## config.mk

```make
export PLATFORM = asap7
export DESIGN_NAME = arb_mux_nto1
export DESIGN_NICKNAME = d
export VERILOG_FILES = /design/src/rtl/arb_mux_nto1.sv
export SDC_FILE = /design/constraint.sdc
export NUM_CORES = 1
export LEC_CHECK = 0
export ABC_CLOCK_PERIOD_IN_PS = 420
export BUFFER_PORTS_ARGS = -buffer_cell BUFx3_ASAP7_75t_R
export CORE_ASPECT_RATIO = 1.25
export CORE_MARGIN = 1
export CORE_UTILIZATION = 46
export CORNER = TC
export CTS_CLUSTER_SIZE = 10
export DETAILED_ROUTE_END_ITERATION = 8
export PLACE_DENSITY = 0.76
export SLEW_MARGIN = 20
export SYNTH_ARGS = -nofsm -noshare
export SYNTH_HDL_FRONTEND = slang
export SYNTH_SLANG_ARGS = --single-unit
export TNS_END_PERCENT = 5
```

## constraint.sdc

```tcl
# times in ps, capacitances in fF
create_clock -name clk -period 420 [get_ports clk]
set_input_delay 84 -clock clk [delete_from_list [all_inputs] [get_ports clk]]
set_output_delay 84 -clock clk [all_outputs]
set_load 5 [all_outputs]
```

## src/rtl/arb_mux_nto1.sv

```systemverilog
// rtl/arb_mux_nto1.sv - N-channel arbitrated selector with registered valid/ready output
module arb_mux_nto1 #(
    parameter int NCH  = 4,
    parameter int W    = 8,
    parameter int IDXW = 2
) (
    input  logic              clk,
    input  logic              rst,
    input  logic              mode,
    input  logic [NCH-1:0]    in_valid,
    input  logic [NCH*W-1:0]  in_data,
    output logic [NCH-1:0]    in_ready,
    output logic              out_valid,
    output logic [W-1:0]      out_data,
    output logic [IDXW-1:0]   out_ch,
    input  logic              out_ready
);

    logic [IDXW-1:0] ptr;
    logic [IDXW-1:0] gsel;
    logic [IDXW-1:0] ptr_nxt;
    logic [IDXW-1:0] cand;
    logic [IDXW:0]   sum;
    logic            found;
    logic            load;
    logic            grant;
    logic [W-1:0]    chan [NCH];
    logic [W-1:0]    gdata;

    always_comb begin
        for (int k = 0; k < NCH; k++) begin
            chan[k] = in_data[k*W +: W];
        end
    end

    assign load = ~out_valid | out_ready;

    // Walk the channels starting at ptr (round-robin) or 0 (fixed), wrapping at NCH.
    always_comb begin
        found = 1'b0;
        gsel  = '0;
        sum   = '0;
        cand  = '0;
        for (int i = 0; i < NCH; i++) begin
            sum = {1'b0, (mode ? ptr : {IDXW{1'b0}})} + (IDXW+1)'(i);
            if (sum >= (IDXW+1)'(NCH)) begin
                sum = sum - (IDXW+1)'(NCH);
            end
            cand = sum[IDXW-1:0];
            if (!found && in_valid[cand]) begin
                found = 1'b1;
                gsel  = cand;
            end
        end
    end

    assign gdata   = chan[gsel];
    assign grant   = load & found & ~rst;
    assign ptr_nxt = (gsel == IDXW'(NCH-1)) ? '0 : gsel + 1'b1;

    always_comb begin
        in_ready = '0;
        if (grant) begin
            in_ready[gsel] = 1'b1;
        end
    end

    always_ff @(posedge clk) begin
        if (rst) begin
            out_valid <= 1'b0;
            out_data  <= '0;
            out_ch    <= '0;
            ptr       <= '0;
        end else if (load) begin
            if (found) begin
                out_valid <= 1'b1;
                out_data  <= gdata;
                out_ch    <= gsel;
                if (mode) begin
                    ptr <= ptr_nxt;
                end
            end else begin
                out_valid <= 1'b0;
            end
        end
    end

endmodule

```

Yosys cells after proc, flatten, opt, wreduce, memory -nomap -nowiden --
Index checks and enable logic that the tools add are counted.
Storage, ports and cells: register bits 13, bits of input ports 40, output and inout bits 15, word-level logic and storage cells 68
Cells by class: $add $sub $neg 8, order comparisons 11, equality and inequality tests 1, muxes and demuxes 29, bitwise logic cells 6, reductions and logical operators 9
Operators with widths (count):
- 2-bit 2-to-1 mux | 10
- 8-bit binary-select mux with 2-bit select | 1
- 8-bit 2-to-1 mux | 2
- 2-bit by 3-bit < comparator with 1-bit output (second input constant) | 5
- 3-bit >= comparator (second input constant) | 4
- 1-bit 2-to-1 mux | 10
- 1-bit binary-select mux with 2-bit select | 4
- 2-bit by 1-bit subtractor with 2-bit output (second input constant) | 4
- 2-bit by 2-bit adder with 3-bit output (second input constant) | 2
- 1-bit logical AND | 4
- 4-bit 2-to-1 mux | 1
- 2-bit by 1-bit adder with 3-bit output (second input constant) | 1
- 2-bit by 3-bit >= comparator with 1-bit output (second input constant) | 1
- 1-bit zero test | 3
- 2-bit NOT with 3-bit output | 1
- 3-bit AND reduction | 1
- 2-bit by 1-bit adder with 2-bit output (second input constant) | 1
- 1-bit bitwise AND | 2
- 1-bit demux with 2-bit select | 1
- 2-bit == test (second input constant) | 1
- 2-bit by 1-bit >= comparator with 1-bit output (second input constant) | 1
- 1-bit NOT | 2
- 2-bit AND reduction | 1
- 1-bit bitwise OR | 1

Logic depth before layout (Yosys ltp) --
Gate-level depths: netlist of run 1.
depth after elaboration 20, mapped depth 10, depth with buffers taken out 7

Least setup slack after synthesis of run 1 --
OpenSTA, ideal clock, no wires.
kind input -> output, start input port mode, end output port in_ready[2], arrival 325.3 ps, required time 336.0 ps, path slack 10.7 ps, stages 8, path buffers 2, cells stage by stage BUFx6f BUFx3 AND4x1 AO21x1 AO221x1 AO221x1 AND2x2 AND3x1
On the way: longest elaborated chain between the ends 20, elaborated cells on any way between the ends 46, classes of those cells add/sub: 7; order compare: 6; mux: 24; bitwise: 2; reduce/logical: 7
Ends and longest elaborated chain:
- start, declared | RTL line 9 | input logic mode,
- 2-bit 2-to-1 mux * | RTL line 45 | sum = {1'b0, (mode ? ptr : {IDXW{1'b0}})} + (IDXW+1)'(i);
- parallel branches: the longest is 18 deep, another holds 2-bit by 1-bit adder with 3-bit output
- 4-bit 2-to-1 mux * | RTL line 63 | if (grant) begin
- end, declared | RTL line 12 | output logic [NCH-1:0] in_ready,
Mark *: on every way between the ends. The select of a mux whose other input is x is not followed.

Worst setup path after layout of run 1 --
start register ptr[0], end output port in_ready[3]
On the way: longest elaborated chain between the ends 20, elaborated cells on any way between the ends 46, classes of those cells add/sub: 7; order compare: 6; mux: 24; bitwise: 2; reduce/logical: 7
Ends and longest elaborated chain:
- start, declared | RTL line 19 | logic [IDXW-1:0] ptr;
- start signal, assigned | RTL line 80 | ptr <= ptr_nxt;
- 2-bit 2-to-1 mux * | RTL line 45
- parallel branches: the longest is 18 deep, another holds 2-bit by 1-bit adder with 3-bit output
- 4-bit 2-to-1 mux * | RTL line 63
Marked as above.

==> results of run 1 <==
## critical path, delay by kind of cell, from the launching register on
| kind | cells | cell delay (ps) |
|---|---|---|
| DFF | 1 | 72 |
| AOI/OAI and AO/OA | 2 | 84 |
| xor gates and xnor gates | 1 | 35 |
| buffers and inverters | 2 | 48 |
| and+or+nand+nor | 3 | 75 |
## metrics by stage
stage               cells  area, um^2  utilization (%)  worst slack, ps  TNS, ps
finish                277       25.69            69.10           -22.80   -88.35
global route          277       25.69            69.10           -31.46   -121.9
CTS                   271       25.17            67.69           -21.80   -84.61
detailed placement    264       24.47            65.80            1.233        0
global placement      264       24.47            65.80            5.077        0
floorplan             152       17.76                -            10.75        0
## cell type report
type	count	area [um^2]	area share [%]
Multi-Input combinational cell	113	12.39	48.24
Timing Repair Buffer	78	6.911	26.90
Sequential cell	13	3.791	14.76
Tap cell	50	1.458	5.675
Inverter	19	0.8456	3.292
Clock buffer	4	0.2916	1.135
## report_power, final
part	switching [uW]	internal, uW	total (uW)
Clock	12.6	9.68	22.2
Combinational	50.1	55.9	106
Sequential	2.31	45.7	48.0
Total	65.0	111	176
## cells in the mapped netlist (2+ instances only)
cell | number | share of area, %
AO222x2 | 8 | 7.9
BUFx6f | 3 | 2.5
AND3x1 | 12 | 5.9
AND2x2 | 7 | 3.4
OA211x2 | 3 | 2.0
NOR3x1 | 3 | 2.7
NAND2x1 | 6 | 3.0
INVx1 | 18 | 4.4
OR2x2 | 2 | 0.99
OR3x1 | 2 | 0.99
BUFx2 | 2 | 0.82
AOI221x1 | 2 | 2.3
NOR2x1 | 6 | 3.0
AO32x1 | 2 | 1.3
AO21x1 | 24 | 12
DFFHQNx1 | 13 | 21
AO221x1 | 3 | 2.5
OA21x2 | 23 | 13
## how the worst min path moves through the flow
| stage | start | endpoint | slack [ps] |
|---|---|---|---|
| 2_1_floorplan | out_valid | out_valid | 77 |
| 3_3_place_gp | out_ch[0] | out_ch[0] | 64 |
| 3_5_place_dp | out_ch[0] | out_ch[0] | 65 |
| 4_1_cts | out_ch[0] | out_ch[0] | 65 |
| 5_1_grt | rst | ptr[1] | 65 |
| 6_report | out_ch[0] | out_ch[0] | 65 |
## logic make-up after synthesis
| logic type | count (synthesis) | share of synthesized area, % |
|---|---|---|
| AOI/OAI and AO/OA | 68 | 43.76 |
| DFF | 13 | 21.35 |
| buffers and inverters | 26 | 9.195 |
| and+or+nand+nor | 44 | 24.71 |
| xor gates and xnor gates | 1 | 0.9852 |
## state kept, by name, indices dropped and copies added, names as in the netlist
signal	count
out_data	8
ptr	2
out_valid	1
out_ch	2
## routing by layer
layer / vias to the layer above / track usage [%]
M4: 32 / 1.452
M3: 119 / 18.63
M5: 0 / 4.852
M2: 958 / 16.78
M7: - / 0
M1: 717 / -
M6: 0 / 0
## what timing repair did
item	in CTS	in global routing
gates resized for setup	2	0
pin swaps	8	4
endpoints found under the setup margin	4	4
setup buffers	3	6
==> summary.md, run 1 <==
| Metric | Value |
|---|---|
| Top Metal Used | M5 |
| DR DRC count | 0 |
| Layout Skew | ~2.2 ps |
| Drt first-iter violations | 40 |
| RSZ-0062 raised after global routing | yes |
| Setup ws final | -22.80 ps |
| 1st-pass router iterations | 4 |
| Die extent in x | 7.557 um |
| Final hold vios | 0 |
| Grt ovf | 0 |
| GP Congestion | 0.4976 |
| Root Buffer | BUFx2 |
| WP data required | 336 ps |
| F_max | 2.258 GHz |
| First-pass GRT wire length | about 760 um |
| Area Overhead vs Synth | 44.67% |
| Pwr Total | 176.2 uW |
| Seq/Total Area, Yosys | 21.35% |
| Leakage | about 0.023 uW |
| H-tree level count | 1 |
| Max FO, Critical Path | 4 |
| CP endpoint kind | output pin |
| CP max-delay cell | DFFHQNx1 |
| IO Count | 55 |
| Worst R2R End | out_data[3] |
| CTS tree | built |
| Reg2reg setup slack | 54 ps |
| Startpoint class of the critical path | flip-flop |
| Routed Antenna Nets | 0 |
| Clock Path Buffers | 2 |
| Crit path largest cell delay | 72 ps |
| Row cnt | 25 |
| Syn avg cell area | between 0.1 and 0.15 um^2 |
| Area of the die | 67.60 um^2 |
| Number of synthesized register bits | 13 |
| Post-synth ARST share | 0% |
| Critical path capture point | in_ready[3] |
| Total GRT Usage | 8.635% |
| Slew of the pin with the lowest slew margin | between 60 and 70 ps |
| Initial Util | about 48% |
| Clock transition at path regs | 25 ps |
| Floorplan core area | 37.18 um^2 |
| M3 WL | 245 um |
| Via count | roughly 1.8k |
| Critical Path AT | 359 ps |
| Post-Syn Nets | 192 |
| Slew Limit Fails | 0 |
| Failing checks | negative setup slack |
| Peak VDD IR | 2.663 mV |
| Most common flop cell mapped by yosys | DFFHQNx1 |
| Syn Std Cell Area | 17.76 um^2 |
| Period Utilization, post-route | 105.4% |
| Max cap viols | 0 |
| Hold Crit Class | reg2reg |
| Dpl hpwl | about 380 um |
| TritonCTS Buffers | 3 |
| Die height | 8.946 um |
| Share of layout cells above drive strength 1 | between 50 and 60% |
| Largest net degree at the start of global routing | 19 |
| WS Path Type | reg2out |
| DRT Wirelength | 475 um |
| Outcome | finished with violations |
| Final setup viols | 4 |
| Crit-path cells | XOR2x1 > BUFx3 > AND3x1 > AO221x1 > AO221x1 > AND2x2 > AND3x1 > BUFx3 |
| Mapped Cells | 152 |
| P per Cell Area | 6860 nW/um^2 |
| Post-synthesis cell type count | 31 |
| Worst r2r src | ptr[0] |
| Period minus WS final | around 440 ps |
| Commonest non-fill, non-tap cells in the layout | BUFx3, AO21x1, OA21x2 |
| Max_slew headroom | 78.37% |
| M4 Wirelength | around 35 um |
| WHS | 64.94 ps |
| Fill count | 225 |
| Diode count | 0 |
| PortBufs | 54 |
| FF-to-FF path depth | 10 |
| WL M2 | 162 um |
| Ys Warns | 1 |
| Vias per std cell | 6.592 |
| Commonest non-fill, non-tap cell in the layout | BUFx3 |
| Hold depth | 2 |
| Clock Latency Late Sink | 42 ps |
| Layout Nets | between 200 and 300 |
| # hold bufs at CTS | 0 |
| Vias in the first global route | ~1.8k |
| Clock Sinks | 13 |
| Post-DR wirelength/cell | about 1.7 um |
| Worst setup path start | ptr[0] |
(Power assumes the default switching activity.)
==> inputs of run 2 (changes only) <==
--- a/config.mk
+++ b/config.mk
@@ -9,11 +9,12 @@
 export BUFFER_PORTS_ARGS = -buffer_cell BUFx3_ASAP7_75t_R
 export CORE_ASPECT_RATIO = 1.25
 export CORE_MARGIN = 1
-export CORE_UTILIZATION = 46
+export CORE_UTILIZATION = 49
 export CORNER = TC
 export CTS_CLUSTER_SIZE = 10
 export DETAILED_ROUTE_END_ITERATION = 8
-export PLACE_DENSITY = 0.76
+export PLACE_DENSITY = 0.8
+export SKIP_LAST_GASP = 1
 export SLEW_MARGIN = 20
 export SYNTH_ARGS = -nofsm -noshare
 export SYNTH_HDL_FRONTEND = slang
==> summary.md, run 2 (synthesis results as in run 1) <==
| Metric | Value |
|---|---|
| CP endpoint kind | output pin (unchanged) |
| H-tree level count | 1 (unchanged) |
| Row cnt | 24 (was 25) |
| Total GRT Usage | 8.540% (was 8.635%) |
| Util after Layout | 72.26% (was 69.10%) |
| Routed Antenna Nets | 0 (unchanged) |
| Layout Nets | 261 (was 268) |
| Slew of the pin with the lowest slew margin | 68.05 ps (was 69.20 ps) |
| Number of flip-flops under the largest register name | 8 (unchanged) |
| Clock Latency Late Sink | 42 ps (about the same) |
| Pwr Total | 171.5 uW (was 176.2 uW) |
| Root Buffer | BUFx2 (unchanged) |
| Outcome | finished with violations (unchanged) |
| Layout Skew | 2.803 ps (was 2.159 ps) |
| Grt ovf | 0 (unchanged) |
| DRT Wirelength | 446 um (was 475 um) |
| Area of the die | 64.46 um^2 (was 67.60 um^2) |
| Peak VDD IR | 2.995 mV (was 2.663 mV) |
| Initial Util | 51.26% (was 47.76%) |
| Max cap viols | 0 (unchanged) |
| WS Path Type | reg2out (unchanged) |
| Leakage | 0.02279 uW (was 0.02334 uW) |
| WHS | 63.68 ps (was 64.94 ps) |
| WP data required | 336 ps (about the same) |
| WL M2 | 142 um (was 162 um) |
| PortBufs | 54 (unchanged) |
| Hold Crit Class | in2reg (was reg2reg) |
| Post-DR wirelength/cell | 1.664 um (was 1.715 um) |
| Final hold vios | 0 (unchanged) |
| Largest register by flop count | out_data (unchanged) |
| Diode count | 0 (unchanged) |
| Total Neg Setup Slack | -74.29 ps (was -88.35 ps) |
| Clock Sinks | 13 (unchanged) |
| M4 Wirelength | 37 um (was 35 um) |
| Die height | 8.730 um (was 8.946 um) |
| Setup ws final | -19.14 ps (was -22.80 ps) |
| IO Count | 55 (unchanged) |
| Period minus WS final | 439.1 ps (was 442.8 ps) |
| Largest net degree at the start of global routing | 18 (was 19) |
| M3 WL | 233 um (was 245 um) |
| Clock Path Buffers | 2 (unchanged) |
| Max_slew headroom | 78.73% (was 78.37%) |
| 1st-pass router iterations | 2 (was 4) |
| Via count | 1,716 (was 1,826) |
| Drt first-iter violations | 32 (was 40) |
| RSZ-0062 raised after global routing | yes (unchanged) |
| CTS tree | built (unchanged) |
| Floorplan core area | 34.64 um^2 (was 37.18 um^2) |
| Vias per std cell | 6.403 (was 6.592) |
| Failing checks | negative setup slack (unchanged) |
| F_max | 2.277 GHz (was 2.258 GHz) |
| P per Cell Area | 6851 nW/um^2 (was 6860 nW/um^2) |
| Registers with the most flip-flops | out_data x8, out_ch x2, ptr x2 (unchanged) |
| Commonest non-fill, non-tap cells in the layout | BUFx3, AO21x1, OA21x2 (unchanged) |
| Area Overhead vs Synth | 40.97% (was 44.67%) |
| # hold bufs at CTS | 0 (unchanged) |
| Slew Limit Fails | 0 (unchanged) |
| TritonCTS Buffers | 3 (unchanged) |
| Dpl hpwl | 369.4 um (was 379.6 um) |
| Final setup viols | 4 (unchanged) |
| Fill count | 189 (was 225) |
| Startpoint class of the critical path | flip-flop (unchanged) |
| Pre-CTS WS | 9.742 ps (was 1.233 ps) |
| DR DRC count | 0 (unchanged) |
| Share of layout cells above drive strength 1 | 56.82% (was 57.71%) |
| Die extent in x | 7.384 um (was 7.557 um) |
| Clock transition at path regs | 25 ps (about the same) |
| GP Congestion | 0.5324 (was 0.4976) |
| Max FO, Critical Path | 6 (was 4) |
| Commonest non-fill, non-tap cell in the layout | BUFx3 (unchanged) |
| First-pass GRT wire length | 709 um (was 763 um) |
| Period Utilization, post-route | 104.6% (was 105.4%) |
| Critical Path AT | 355 ps (was 359 ps) |
| Vias in the first global route | 1,662 (was 1,787) |
==> run 2: final timing paths <==
check	endpoint	slack [ps]	startpoint	cells past startpoint
max	in_ready[0]	-19	ptr[1]	9
min	ptr[1]	64	rst	3
max reg2reg	out_data[7]	60	ptr[1]	9
min reg2reg	out_ch[0]	64	out_ch[0]	2
==> run 2: worst max-delay path: stages (launching register included) <==
cell	delay [ps]
DFFHQNx2	78
XOR2x1	39
NAND2x1	22
BUFx3	24
OA21x2	25
NOR3x1	15
AO221x1	41
NAND2x1	17
AND3x1	27
BUFx3	24
==> run 2: cell type report <==
cell class | count | area [um^2] | share of cell area, %
clock buffer | 4 | 0.2916 | 1.165
inverter | 19 | 0.8602 | 3.436
multi-input combinational | 113 | 12.33 | 49.27
sequential | 13 | 3.820 | 15.26
timing repair buffer | 71 | 6.328 | 25.28
tap | 48 | 1.400 | 5.591
==> run 2: power by group <==
part           total [uW]  switching (uW)  internal (uW)
sequential           48.8            2.98           45.9
combinational         101            48.2           52.7
clock                21.7            12.1           9.67
total                 172            63.3            108
==> run 2: repair_timing <==
item                                    CTS  global route
endpoints found under the hold margin     0             0
pin swaps                                 7             8
gates resized for setup                   3             2
endpoints found under the setup margin    4             4
setup buffers                             3             3
==> run 2: through the flow <==
step / area (um^2) / instances
floorplan: 17.76 / 152
global placement: 24.12 / 258
detailed placement: 24.12 / 258
CTS: 24.74 / 265
global route: 25.03 / 268
finish: 25.03 / 268
==> run 2: metal layers <==
layer,global-route usage [%],up-vias,part of all wire (%)
M4,2.026,33,8.3
M1,-,702,-
M5,4.551,0,7.2
M2,16.20,866,32
M6,0,0,0
M3,18.26,115,52
M7,0,-,0
==> inputs of run 3 (changes only) <==
--- a/config.mk
+++ b/config.mk
@@ -11,8 +11,10 @@
 export CORE_MARGIN = 1
 export CORE_UTILIZATION = 49
 export CORNER = TC
+export CTS_CLUSTER_DIAMETER = 8
 export CTS_CLUSTER_SIZE = 10
 export DETAILED_ROUTE_END_ITERATION = 8
+export GPL_TIMING_DRIVEN = 0
 export PLACE_DENSITY = 0.8
 export SKIP_LAST_GASP = 1
 export SLEW_MARGIN = 20
==> summary.md, run 3 (synthesis results as in run 1) <==
| Metric | Value |
|---|---|
| Via count | 1,773 (was 1,716) |
| Crit path largest cell delay | 77 ps (was 78 ps) |
| Max_slew headroom | 78.97% (was 78.73%) |
| WP data required | 336 ps (about the same) |
| Commonest non-fill, non-tap cell in the layout | BUFx3 (unchanged) |
| Die extent in x | 7.384 um (unchanged) |
| Total Neg Setup Slack | -94.28 ps (was -74.29 ps) |
| CTS tree | built (unchanged) |
| Setup ws final | -24.68 ps (was -19.14 ps) |
| Drt first-iter violations | 26 (was 32) |
| Area Overhead vs Synth | 46.39% (was 40.97%) |
| Crit-path cells | BUFx6f > AND2x4 > AO32x1 > AO221x1 > OA31x2 > BUFx3 > OR2x2 > AND3x1 > BUFx3 (was XOR2x1 > NAND2x1 > BUFx3 > OA21x2 > NOR3x1 > AO221x1 > NAND2x1 > AND3x1 > BUFx3) |
| DR DRC count | 0 (unchanged) |
| Floorplan core area | 34.64 um^2 (unchanged) |
| DRT Wirelength | 493 um (was 446 um) |
| CP max-delay cell | DFFHQNx2 (unchanged) |
| Max FO, Critical Path | 4 (was 6) |
| RSZ-0062 raised after global routing | yes (unchanged) |
| IO Count | 55 (unchanged) |
| Commonest non-fill, non-tap cells in the layout | BUFx3, AO21x1, OA21x2 (unchanged) |
| Outcome | finished with violations (unchanged) |
| Clock Path Buffers | 2 (unchanged) |
| Grt ovf | 0 (unchanged) |
| Largest register by flop count | out_data (unchanged) |
| Leakage | 0.02436 uW (was 0.02279 uW) |
| Final setup viols | 4 (unchanged) |
| PortBufs | 53 (was 54) |
| TritonCTS Buffers | 3 (unchanged) |
| Pre-CTS WS | -12.60 ps (was 9.742 ps) |
| Util after Layout | 75.04% (was 72.26%) |
| Slew of the pin with the lowest slew margin | 67.29 ps (was 68.05 ps) |
| WS Path Type | reg2out (unchanged) |
| P per Cell Area | 6992 nW/um^2 (was 6851 nW/um^2) |
| Vias per std cell | 6.471 (was 6.403) |
| Critical Path AT | 361 ps (was 355 ps) |
| Root Buffer | BUFx2 (unchanged) |
| CP endpoint kind | output pin (unchanged) |
| Layout Nets | 267 (was 261) |
| Initial Util | 51.26% (unchanged) |
| Hold depth | 3 (unchanged) |
| Max cap viols | 0 (unchanged) |
| Startpoint class of the critical path | flip-flop (unchanged) |
| 1st-pass router iterations | 2 (unchanged) |
| Vias in the first global route | 1,728 (was 1,662) |
| GP Congestion | 0.5072 (was 0.5324) |
| Layout Skew | 2.750 ps (was 2.803 ps) |
| Total GRT Usage | 9.395% (was 8.540%) |
| Registers with the most flip-flops | out_data x8, out_ch x2, ptr x2 (unchanged) |
| Routed Antenna Nets | 0 (unchanged) |
| Peak VDD IR | 3.129 mV (was 2.995 mV) |
| Post-DR wirelength/cell | 1.799 um (was 1.664 um) |
| Area of the die | 64.46 um^2 (unchanged) |
| Clock Latency Late Sink | 42 ps (about the same) |
| Largest net degree at the start of global routing | 11 (was 18) |
| Die height | 8.730 um (unchanged) |
| Final hold vios | 0 (unchanged) |
| Row cnt | 24 (unchanged) |
| Share of layout cells above drive strength 1 | 58.85% (was 56.82%) |
| Number of flip-flops under the largest register name | 8 (unchanged) |
| H-tree level count | 1 (unchanged) |
| Hold Crit Class | in2reg (unchanged) |
| Period minus WS final | 444.7 ps (was 439.1 ps) |
| Fill count | 190 (was 189) |
| First-pass GRT wire length | 769 um (was 709 um) |
| Diode count | 0 (unchanged) |
| Dpl hpwl | 380.2 um (was 369.4 um) |
| WHS | 63.88 ps (was 63.68 ps) |
| # hold bufs at CTS | 0 (unchanged) |
| Failing checks | negative setup slack (unchanged) |
| FF-to-FF path depth | 11 (was 9) |
| Period Utilization, post-route | 105.9% (was 104.6%) |
| F_max | 2.249 GHz (was 2.277 GHz) |
| Clock Sinks | 13 (unchanged) |
| Clock transition at path regs | 26 ps (was 25 ps) |
| Crit-path most repeated cell | BUFx3 |
| Slew Limit Fails | 0 (unchanged) |
run 3: changes by cell type in the layout (fill, tap and decap cells not counted):
cell | previous run | this run
AND2x2 | 7 | 5
BUFx4f | 0 | 1
BUFx2 | 4 | 5
BUFx6f | 2 | 6
AND2x4 | 1 | 3
AO221x2 | 0 | 1
AO221x1 | 3 | 2
NOR2x2 | 0 | 1
NOR2x1 | 6 | 5
run 3: worst max-delay path, delay by kind of cell, from the launching register on:
kind | cells | cell delay [ps]
flip-flops | 1 | 77
AO/OA/AOI/OAI | 3 | 104
buffers and inverters | 3 | 72
AND/OR/NAND/NOR | 3 | 63
run 3: layout make-up:
type	instances	area, um^2	share of cell area [%]
tap	48	1.400	5.384
multi-input combinational	113	12.52	48.18
clock buffer	4	0.2916	1.122
inverter	19	0.8602	3.309
timing repair buffer	70	6.240	24.00
sequential	13	3.820	14.69
buffer	7	0.8602	3.309
run 3: worst paths after layout:
check,start,endpoint,slack [ps]
hold reg to reg,out_ch[0],out_ch[0],64
setup reg to reg,ptr[0],out_data[3],30
setup / recovery,ptr[0],in_ready[0],-25
hold / removal,rst,ptr[1],64
run 3: layer usage:
metal,track usage [%],vias to the layer above,share of wire (%),wire (um)
M1,-,714,-,-
M6,0,0,0,0
M7,0,-,0,0
M4,1.958,35,9.5,47
M5,5.128,0,7.5,37
M3,20.65,123,51,253
M2,17.22,901,31,154
run 3: what timing repair did:
action	4_1_cts	5_1_grt
setup buffers	14	3
pin swaps	9	9
endpoints found under the setup margin	4	4
gates resized for setup	6	5
run 3: power by group:
part / internal, uW / leakage, uW / switching [uW]
registers: 45.8 / 0.00304 / 2.67
logic: 59.5 / 0.0210 / 51.5
clock network: 9.68 / 0.000273 / 12.5
run 3: metrics by stage:
| stage | std cells | power, uW | area, um^2 |
|---|---|---|---|
| 6_report | 274 | 181.8 | 26.00 |
| 3_5_place_dp | 253 | 146.7 | 23.79 |
| 2_1_floorplan | 152 | 121.7 | 17.76 |
| 5_1_grt | 274 | 186.9 | 26.00 |
| 3_3_place_gp | 253 | 145.0 | 23.79 |
| 4_1_cts | 271 | 177.8 | 25.53 |
